**src/rtl/nibble_addsub_arbiter.sv**
```systemverilog
// Purpose: two-requester round-robin front end for one shared 4-bit add/sub slice, sequenced nibble-serially.
// Latency: grant edge + NIBBLES CALC edges, then one DONE cycle (done pulse); one op per NIBBLES+2 cycles.
// Backpressure: requests are only granted in IDLE; requesters hold req until gnt, and a dropped req is not served.
//
// Ports:
//   clk, rst            rising-edge clock, asynchronous active-high reset
//   req0/req1           request lines, held by the requester until granted
//   sub0/sub1           0 = a+b, 1 = a-b
//   a0,b0 / a1,b1       W-bit operands, sampled on the grant edge only
//   gnt0/gnt1           combinational grant, high only in IDLE for the winner
//   busy                engine not in IDLE
//   done, done_id       one-cycle result-valid pulse and owning requester
//   result, cout, ovf   W-bit result, carry (subtract: 1 = no borrow), signed overflow
module nibble_addsub_arbiter #(
  parameter int NIBBLES = 4,
  localparam int W = 4 * NIBBLES
) (
  input  logic         clk,
  input  logic         rst,
  input  logic         req0,
  input  logic         req1,
  input  logic         sub0,
  input  logic         sub1,
  input  logic [W-1:0] a0,
  input  logic [W-1:0] b0,
  input  logic [W-1:0] a1,
  input  logic [W-1:0] b1,
  output logic         gnt0,
  output logic         gnt1,
  output logic         busy,
  output logic         done,
  output logic         done_id,
  output logic [W-1:0] result,
  output logic         cout,
  output logic         ovf
);

  localparam int CW = (NIBBLES > 1) ? $clog2(NIBBLES) : 1;

  localparam logic [1:0] IDLE = 2'd0;
  localparam logic [1:0] CALC = 2'd1;
  localparam logic [1:0] DONE = 2'd2;

  logic [1:0]    state;
  logic [CW-1:0] cnt;
  logic          last_id;
  logic          id;
  logic          carry;
  // Operands shift right one nibble per CALC cycle so the slice always sees bits [3:0];
  // the partial result shifts in from the top and is fully aligned after NIBBLES steps.
  logic [W-1:0]  areg;
  logic [W-1:0]  breg;
  logic [W-1:0]  racc;

  logic          any_req;
  logic          sel;
  logic          grant_ok;
  logic          sel_sub;
  logic [W-1:0]  sel_a;
  logic [W-1:0]  sel_b;
  logic [4:0]    nib_sum;
  logic [W+3:0]  racc_ext;
  logic [W-1:0]  racc_next;
  logic          last_nib;

  always_comb begin
    any_req = req0 | req1;
    // On a tie the requester that did not win last time goes; otherwise the lone requester.
    sel      = (req0 && req1) ? ~last_id : req1;
    grant_ok = (state == IDLE) && !rst && any_req;
    gnt0     = grant_ok && !sel;
    gnt1     = grant_ok && sel;
    sel_sub  = sel ? sub1 : sub0;
    sel_a    = sel ? a1 : a0;
    sel_b    = sel ? b1 : b0;
  end

  always_comb begin
    nib_sum   = {1'b0, areg[3:0]} + {1'b0, breg[3:0]} + {4'b0000, carry};
    racc_ext  = {nib_sum[3:0], racc};
    racc_next = racc_ext[W+3:4];
    last_nib  = (cnt == CW'(NIBBLES - 1));
  end

  assign busy = (state != IDLE);
  assign done = (state == DONE);

  always_ff @(posedge clk or posedge rst) begin
    if (rst) begin
      state   <= IDLE;
      cnt     <= '0;
      last_id <= 1'b1;
      id      <= 1'b0;
      carry   <= 1'b0;
      areg    <= '0;
      breg    <= '0;
      racc    <= '0;
      result  <= '0;
      cout    <= 1'b0;
      ovf     <= 1'b0;
      done_id <= 1'b0;
    end else begin
      case (state)
        IDLE: begin
          if (any_req) begin
            // Subtract is a + ~b + 1: invert b here and seed the carry with 1.
            areg    <= sel_a;
            breg    <= sel_sub ? ~sel_b : sel_b;
            carry   <= sel_sub;
            id      <= sel;
            last_id <= sel;
            cnt     <= '0;
            racc    <= '0;
            state   <= CALC;
          end
        end
        CALC: begin
          areg  <= areg >> 4;
          breg  <= breg >> 4;
          racc  <= racc_next;
          carry <= nib_sum[4];
          cnt   <= cnt + 1'b1;
          if (last_nib) begin
            // On the final nibble areg[3]/breg[3] are the original operand sign bits.
            result  <= racc_next;
            cout    <= nib_sum[4];
            ovf     <= (areg[3] == breg[3]) && (nib_sum[3] != areg[3]);
            done_id <= id;
            cnt     <= '0;
            state   <= DONE;
          end
        end
        DONE: begin
          state <= IDLE;
        end
        default: begin
          state <= IDLE;
        end
      endcase
    end
  end

endmodule

```
**config.mk**
```make
export PLATFORM = asap7
export DESIGN_NAME = nibble_addsub_arbiter
export DESIGN_NICKNAME = d
export VERILOG_FILES = /design/src/rtl/nibble_addsub_arbiter.sv
export SDC_FILE = /design/constraint.sdc
export NUM_CORES = 1
export LEC_CHECK = 0
export ABC_AREA = 1
export BUFFER_PORTS_ARGS = -buffer_cell BUFx4_ASAP7_75t_R
export CELL_PAD_IN_SITES_DETAIL_PLACEMENT = 1
export CELL_PAD_IN_SITES_GLOBAL_PLACEMENT = 1
export CORE_ASPECT_RATIO = 1.2
export CORE_MARGIN = 3
export CORE_UTILIZATION = 44
export CORNER = TC
export CTS_BUF_LIST = BUFx4_ASAP7_75t_R BUFx8_ASAP7_75t_R BUFx16f_ASAP7_75t_R
export DETAILED_ROUTE_END_ITERATION = 16
export PLACE_DENSITY_LB_ADDON = 0.2
export SLEW_MARGIN = 5
export SYNTH_ARGS = -nofsm -noshare
export SYNTH_HDL_FRONTEND = slang
export SYNTH_SLANG_ARGS = --single-unit
```
**constraint.sdc**
```tcl
# times in ps, capacitances in fF
create_clock -name clk -period 565 [get_ports clk]
set_clock_uncertainty 20 [all_clocks]
set_input_delay 113 -clock clk [delete_from_list [all_inputs] [get_ports clk]]
set_output_delay 113 -clock clk [all_outputs]
set_load 2 [all_outputs]
```
==> out/summary.txt, run 1 <==
status - completed
HPWL Detailed - 1.13 mm
Clock Sinks - 70
Syn-to-layout area delta - 24.7%
Pleak - 52.5 nW
largest net degree at the start of global routing - 62
clk slew on worst S/H paths - 26 ps
Final Slew Violations - 0
postcts setup bufs - 0
Setup CP Type - reg -> reg
grt total ovfl - 0
Critical Path End Type - flip-flop
Yosys Warn Count - 1
Main synth FF type - DFFASRHQNx1
Worst Tran Pin Value - 186 ps
Core ar. - 138 sq um
drt wl/cell - 1.93 um
Global Route Usage Sum - 5.41%
Synth Instances - 479
Antenna Cells - 0
Post-DRT Antenna Nets - 0
Critical Path Start Type - flip-flop
die footprint - 323 sq um
compound-gate portion of the synthesized area - 23.1%
final hold viol count - 0
most frequent cell after synthesis - NAND2x1
fin crit share - 77.5%
root buffer cell - BUFx4
ys async rst share - 100%
Initial Util - 45.8%
clock buffer depth - 2
Starting DRT DRC Count - 126
Worst EP required - 591 ps
Max FO, Critical Path - 40
adder-cell area share of the yosys netlist - 0.648%
WL final - 1.42 mm
Cell variety after synth - 28
# resized after CTS - 0
Yosys top cell by area - DFFASRHQNx1
post-layout min period - 438 ps
filler cell count - 1048
DR vias - 4384
Avg Cell Area, Syn - 0.132 sq um
Synth top cells by count - 89 x NAND2x1, 76 x INVx1, 70 x DFFASRHQNx1
DRC violation count after routing - 0
first-pass GRT wire length - 2.26 mm
Core Util, Final - 57.0%
post-cts hold buffer count - 0
simple-gate portion of the synthesized area - 23.8%
Via-to-Cell Ratio - 5.98
vias in the first global route - 4541
setup TNS - 0 ps
M2 WL - 446 um
RSZ-0062 raised after global routing - false
Die Width - 16.9 um
routed wl M3 - 678 um
Tot Pwr - 0.849 mW
Pwr Density - 10800 nW/um^2
CTS tree - built
Max rail drop VDD - 4440 uV
Clock Latency Late Sink - 64 ps
first drt pass iteration count - 3
Ports - 93
area of the mapped netlist - 63.0 sq um
PortBufs - 92
Worst Hold Class - reg -> reg
sequential element share of the synthesized area - 42.1%
top-area cell type share of the netlist area - 42.1%
CTS buffer count - 9
# setup viols final - 0
H-tree depth - 3
nets@finish - 706
routability cong. - 0.522
Yosys reg bits - 70
Final Cell Area - 78.6 sq um
Site Rows - 47
M4 wire len - 162 um
most area-consuming cells after synthesis - DFFASRHQNx1 42%, NAND2x1 12%, OAI21x1 6.5%
Max-slew headroom - 42.0%
share of layout cells above drive strength 1 - 28.8%
Highest Clock Rate - 2280 MHz
Die Ht - 19.1 um
placed inst area - 76.5 sq um
max cap viols - 0
CP Data Arrival Time - 464 ps
post-synthesis xor/xnor area fraction - 0.509%
largest family of logic cells by synthesized area - simple AND/OR/NAND/NOR gates
[cell families after synthesis]
kind of cell / Yosys count
and+or+nand+nor: 163
AOI/OAI and AO/OA: 134
buffers and inverters: 107
DFF: 70
xor gates and xnor gates: 2
adders and majority gates: 2
other: 1
[worst max-delay path, stage by stage (launching register included)]
cell and delay, ps:
DFFASRHQNx1 99, INVx2 28, NOR2x2 49, INVx3 24
BUFx3 55, NOR2x1 22, BUFx3 55, OA21x2 40
AOI21x1 11
[final timing paths]
path / start / endpoint / slack (ps) / cells after the start
worst max-delay path: state[1]$_DFFE_PP0P_ / ovf$_DFFE_PP0P_ / 127 / 8
worst min-delay path: areg[10]$_DFFE_PP0P_ / areg[10]$_DFFE_PP0P_ / 38 / 1
worst max register to register: state[1]$_DFFE_PP0P_ / ovf$_DFFE_PP0P_ / 127 / 8
worst min register to register: areg[10]$_DFFE_PP0P_ / areg[10]$_DFFE_PP0P_ / 38 / 1
max in group asynchronous: rst / last_id$_DFFE_PP1P_ / 325 / 3
min in group asynchronous: rst / areg[6]$_DFFE_PP0P_ / 41 / 2
[placed cells by master (no fill, tap or decap), types with 5 or more instances in the layout]
| master | instances |
|---|---|
| NAND2x2 | 12 |
| BUFx4 | 101 |
| AOI21x1 | 11 |
| INVx2 | 5 |
| DFFASRHQNx1 | 70 |
| AO21x1 | 45 |
| OA21x2 | 14 |
| AO32x1 | 14 |
| OAI21x1 | 35 |
| BUFx3 | 8 |
| NOR2x1 | 27 |
| INVx1 | 75 |
| OR2x2 | 11 |
| AOI22x1 | 13 |
| TIEHIx1 | 70 |
| NAND2x1 | 89 |
| AND2x2 | 21 |
[per-layer routing]
metal / part of all wire, % / up-vias / GRT usage (%)
M7: 0 / - / 0
M6: 0 / 0 / 0
M5: 9.2 / 0 / 3.32
M4: 11 / 67 / 3.03
M3: 48 / 181 / 10.6
M2: 31 / 2388 / 9.65
M1: - / 1748 / -
[registers in the layout, summed over array words and instances (netlist names), 2 cells and up]
name	count
areg	16
state	2
breg	16
result	16
cnt	2
racc	12
[area by class of cell]
type,count,area (sq um),share of cell area (%)
clock buffer,9,0.919,1.17
tap,94,2.74,3.49
multi-input combinational,301,30.3,38.6
clock inverter,7,1.11,1.41
timing repair buffer,101,10.2,13.0
tie,70,3.06,3.90
sequential,70,26.5,33.8
inverter,81,3.66,4.66
[report_power, final]
| group | internal [mW] | total, mW | switching, mW |
|---|---|---|---|
| sequential | 0.233 | 0.274 | 0.0419 |
| clock | 0.0360 | 0.0961 | 0.0602 |
| combinational | 0.207 | 0.479 | 0.272 |
| total | 0.475 | 0.849 | 0.374 |
[through the flow]
stage	hold WS [ps]	instances	setup slack, ps
floorplan	36.1	548	33.6
detailed placement	38.1	717	125
CTS	37.5	733	126
global placement	38.2	717	133
finish	37.8	733	127
global route	38.6	733	112
Note: power is estimated with default switching activity, not from simulation.
==> run 2, diff against run 1 <==
--- a/config.mk
+++ b/config.mk
@@ -11,7 +11,7 @@
 export CELL_PAD_IN_SITES_GLOBAL_PLACEMENT = 1
 export CORE_ASPECT_RATIO = 1.2
 export CORE_MARGIN = 3
-export CORE_UTILIZATION = 44
+export CORE_UTILIZATION = 40
 export CORNER = TC
 export CTS_BUF_LIST = BUFx4_ASAP7_75t_R BUFx8_ASAP7_75t_R BUFx16f_ASAP7_75t_R
 export DETAILED_ROUTE_END_ITERATION = 16
==> constraint.sdc (replaced) <==
# times in ps, capacitances in fF
create_clock -name clk -period 360 [get_ports clk]
set_clock_uncertainty 20 [all_clocks]
set_input_delay 72 -clock clk [delete_from_list [all_inputs] [get_ports clk]]
set_output_delay 72 -clock clk [all_outputs]
set_load 2 [all_outputs]
==> run 2 against run 1 <==
Compared with the run above:
- worst hold slack got worse by 27 ps
- design area rose by 1.5%
- core utilization down 5.2 points
- power is 61% higher
- register-to-register slack got worse by 63 ps
- largest power group unchanged
==> out/summary.txt, run 2 (synthesis results as in run 1) <==
status - completed
Worst Hold Class - in -> async
first drt pass iteration count - 2
Worst Tran Pin Value - 174 ps
clk slew on worst S/H paths - 26 ps
Die Width - 17.5 um
Final Slew Violations - 0
M2 WL - 468 um
Max-slew headroom - 45.6%
H-tree depth - 3
post-layout min period - 350 ps
Site Rows - 50
root buffer cell - BUFx4
M4 wire len - 160 um
Core Util, Final - 51.8%
WL final - 1.47 mm
CTS tree - built
pre-CTS WS - 39.7 ps
die footprint - 345 sq um
Die Ht - 19.7 um
share of layout cells above drive strength 1 - 30.3%
drt wl/cell - 1.95 um
Antenna Cells - 0
Ports - 93
Via-to-Cell Ratio - 5.88
# setup viols final - 0
Core ar. - 154 sq um
Worst EP required - 268 ps
vias in the first global route - 4580
largest net degree at the start of global routing - 59
final hold viol count - 0
HPWL Detailed - 1.20 mm
Critical Path End Type - output port
max cap viols - 0
footprint of the multi-input gates - 30.3 sq um
Largest regs - areg x16, breg x16, result x16
DRC violation count after routing - 0
RSZ-0062 raised after global routing - true
PortBufs - 92
nets@finish - 720
sequential cell area - 26.5 sq um
Pwr Density - 17100 nW/um^2
Max rail drop VDD - 3320 uV
fin crit share - 97.2%
Syn-to-layout area delta - 26.6%
Pleak - 54.9 nW
Initial Util - 41.0%
Setup CP Type - reg -> out
Clock Latency Late Sink - 64 ps
grt total ovfl - 0
Highest Clock Rate - 2860 MHz
CP Data Arrival Time - 258 ps
commonest non-fill, non-tap cell in the layout - BUFx4
CTS buffer count - 9
routability cong. - 0.530
first-pass GRT wire length - 2.30 mm
Critical Path Start Type - flip-flop
routed wl M3 - 696 um
Post-DRT Antenna Nets - 0
filler cell count - 1134
most frequent cells in the layout - 101 x BUFx4, 89 x NAND2x1, 75 x INVx1
Max FO, Critical Path - 6
Starting DRT DRC Count - 91
clock buffer depth - 2
Clock Sinks - 70
DR vias - 4427
Global Route Usage Sum - 5.28%
final worst slack - 10.2 ps
## run 2: area by class of cell
class	instances	share of cell area, %
well taps	100	3.66
tie cells	70	3.84
flip-flops and latches	70	33.3
clock buffers	10	1.37
inverters	81	4.59
clock inverters	6	0.695
multi-input cells	301	38.0
repair buffers	115	14.6
## run 2: power by group
| group | internal (mW) | leakage, nW | switching (mW) |
|---|---|---|---|
| Combinational | 0.345 | 41.4 | 0.438 |
| Sequential | 0.365 | 11.5 | 0.0629 |
| Clock | 0.0630 | 1.98 | 0.0904 |
| Total | 0.773 | 54.9 | 0.591 |
## run 2: metrics by stage
| stage | setup TNS [ps] | hold slack [ps] | instances | total power [mW] | area [sq um] |
|---|---|---|---|---|---|
| after floorplan | 0 | 36.1 | 548 | 1.07 | 66.0 |
| after global placement | 0 | 38.2 | 732 | 1.20 | 77.7 |
| after detailed placement | 0 | 38.6 | 732 | 1.22 | 77.7 |
| after CTS | 0 | 10.6 | 750 | 1.37 | 79.5 |
| after global routing | -0.0634 | 8.21 | 753 | 1.43 | 79.8 |
| final | 0 | 10.7 | 753 | 1.36 | 79.8 |
## run 2: what timing repair did
action | 4_1_cts | 5_1_grt
setup buffers | 1 | 3
endpoints found under the setup margin | 2 | 2
resized for setup | 0 | 0
hold endpoints to repair | 3 | 0
pin swaps | 0 | 2
hold buffers | 1 | 0
## run 2: worst paths after layout
kind                                 startpoint                    end  slack (ps)  cells after the start
setup / recovery           state[1]$_DFFE_PP0P_                   gnt1          10                      4
hold reg to reg            areg[10]$_DFFE_PP0P_   areg[10]$_DFFE_PP0P_          37                      1
hold / removal                              rst   areg[12]$_DFFE_PP0P_          11                      3
max in group asynchronous                   rst  result[7]$_DFFE_PP0P_         195                      4
setup reg to reg            last_id$_DFFE_PP1P_    breg[3]$_DFFE_PP0P_          64                      8
min in group clk                         b1[13]   breg[13]$_DFFE_PP0P_          26                      4
## run 2: routing by layer
metal	track usage, %	vias to the layer above
M5	3.30	2
M7	0	-
M1	-	1775
M2	9.54	2408
M4	2.80	77
M6	0	0
M3	10.4	165
## run 2: worst max-delay path: stages, from the launching register on
cell	delay [ps]
DFFASRHQNx1	72
NAND2x1	23
AOI21x1	32
AND3x1	36
BUFx4	29
==> run 3, diff against run 2 <==
==> constraint.sdc (replaced) <==
# times in ps, capacitances in fF
create_clock -name clk -period 360 [get_ports clk]
set_clock_uncertainty 20 [all_clocks]
set_input_delay 36 -clock clk [delete_from_list [all_inputs] [get_ports clk]]
set_output_delay 36 -clock clk [all_outputs]
set_load 2 [all_outputs]
==> run 3 against run 2 <==
Compared with the run above:
- core utilization grew 1.1 points
- global-route usage hardly changed
- setup slack improved by 5.9 ps
- critical path type unchanged
==> out/summary.txt, run 3 (synthesis results as in run 1) <==
Clock Sinks - 70
RSZ-0062 raised after global routing - false
most frequent cells in the layout - 101 x BUFx4, 89 x NAND2x1, 75 x INVx1
nets@finish - 744
Highest Clock Rate - 2910 MHz
PortBufs - 92
CP Data Arrival Time - 288 ps
largest net degree at the start of global routing - 71
Tot Pwr - 1.36 mW
vias in the first global route - 4674
HPWL Detailed - 1.17 mm
Post-DRT Antenna Nets - 0
routability cong. - 0.547
Via-to-Cell Ratio - 5.83
M2 WL - 467 um
root buffer cell - BUFx4
status - completed
Global Route Usage Sum - 5.25%
Die Width - 17.5 um
fin crit share - 95.5%
final hold viol count - 0
CTS buffer count - 9
FF-to-FF path depth - 8
Critical Path Start Type - flip-flop
Final Slew Violations - 0
Core ar. - 154 sq um
Syn-to-layout area delta - 29.1%
Max rail drop VDD - 3870 uV
Starting DRT DRC Count - 104
Die Ht - 19.7 um
clock buffer depth - 2
die footprint - 345 sq um
Max FO, Critical Path - 23
Largest regs - areg x16, breg x16, result x16
Pwr Density - 16800 nW/um^2
Cells on Worst Hold Path - 5
post-layout min period - 344 ps
Max-slew headroom - 55.2%
first-pass GRT wire length - 2.31 mm
Core Util, Final - 52.9%
Ports - 93
routed wl M3 - 687 um
pre-CTS WS - 56.7 ps
Antenna Cells - 0
Critical Path End Type - output port
filler cell count - 1143
first drt pass iteration count - 3
Pleak - 56.1 nW
setup TNS - 0 ps
clk slew on worst S/H paths - 24 ps
max cap viols - 0
WL final - 1.47 mm
commonest non-fill, non-tap cell in the layout - BUFx4
# setup viols final - 0
grt total ovfl - 0
drt wl/cell - 1.89 um
Setup CP Type - reg -> out
DRC violation count after routing - 0
Site Rows - 50
H-tree depth - 3
Worst Tran Pin Value - 143 ps
final worst slack - 16.1 ps
DR vias - 4529
Initial Util - 41.0%
Worst Hold Class - in -> reg
Worst EP required - 304 ps
CTS tree - built
Clock Latency Late Sink - 64 ps
share of layout cells above drive strength 1 - 32.8%
M4 wire len - 173 um
run 3: changes by cell type in the layout (fill, tap and decap cells not counted):
| cell | change |
|---|---|
| BUFx2 | +32 |
| BUFx3 | -8 |
| BUFx4f | +1 |
| BUFx6f | -1 |
| BUFx8 | +1 |
| INVx2 | +1 |
| INVx5 | -1 |
| INVx6 | -1 |
run 3: path summary, 6_finish.rpt:
check	from	to	slack, ps
setup / recovery	last_id$_DFFE_PP1P_	gnt0	16
hold / removal	b1[12]	breg[12]$_DFFE_PP0P_	3
setup reg to reg	state[1]$_DFFE_PP0P_	breg[5]$_DFFE_PP0P_	53
hold reg to reg	areg[9]$_DFFE_PP0P_	areg[9]$_DFFE_PP0P_	38
max in group asynchronous	rst	last_id$_DFFE_PP1P_	233
min in group asynchronous	rst	result[10]$_DFFE_PP0P_	6
run 3: critical path: stages (launching register included):
cell	delay, ps
DFFASRHQNx1	69
OAI21x1	35
BUFx3	52
AND3x1	33
BUFx4	26
run 3: timing repair:
action                                  4_1_cts  5_1_grt
hold buffers                                 22       11
endpoints found under the setup margin        0        1
hold endpoints to repair                     26        8
resized for setup                             0        1
setup buffers                                 0        0
run 3: power breakdown:
part           total, mW  leakage, nW  switching [mW]  internal (mW)
Combinational      0.783         42.6           0.436          0.347
Sequential         0.428         11.5          0.0631          0.365
Clock              0.154         1.99          0.0844         0.0691
Total               1.36         56.1           0.583          0.781
run 3: layout make-up:
class,instances,area [sq um],area share (%)
Multi-Input combinational cell,301,30.3,37.3
Sequential cell,70,26.5,32.6
Timing Repair Buffer,139,13.2,16.3
Inverter,81,3.66,4.50
Tie cell,70,3.06,3.76
Tap cell,100,2.92,3.58
Clock buffer,11,1.27,1.56
Clock inverter,5,0.394,0.484
run 3: through the flow:
step,instances,hold slack [ps],instance area [sq um]
2_1_floorplan,548,35.1,66.0
3_3_place_gp,728,38.1,77.3
3_5_place_dp,728,38.5,77.3
4_1_cts,766,0.172,80.5
5_1_grt,777,0.0594,81.4
6_report,777,3.17,81.4
run 3: routing by layer:
layer	global-route usage [%]	part of all wire, %
M4	3.11	12
M5	3.15	9.5
M2	9.19	32
M3	10.4	47
M7	0	0
M6	0	0
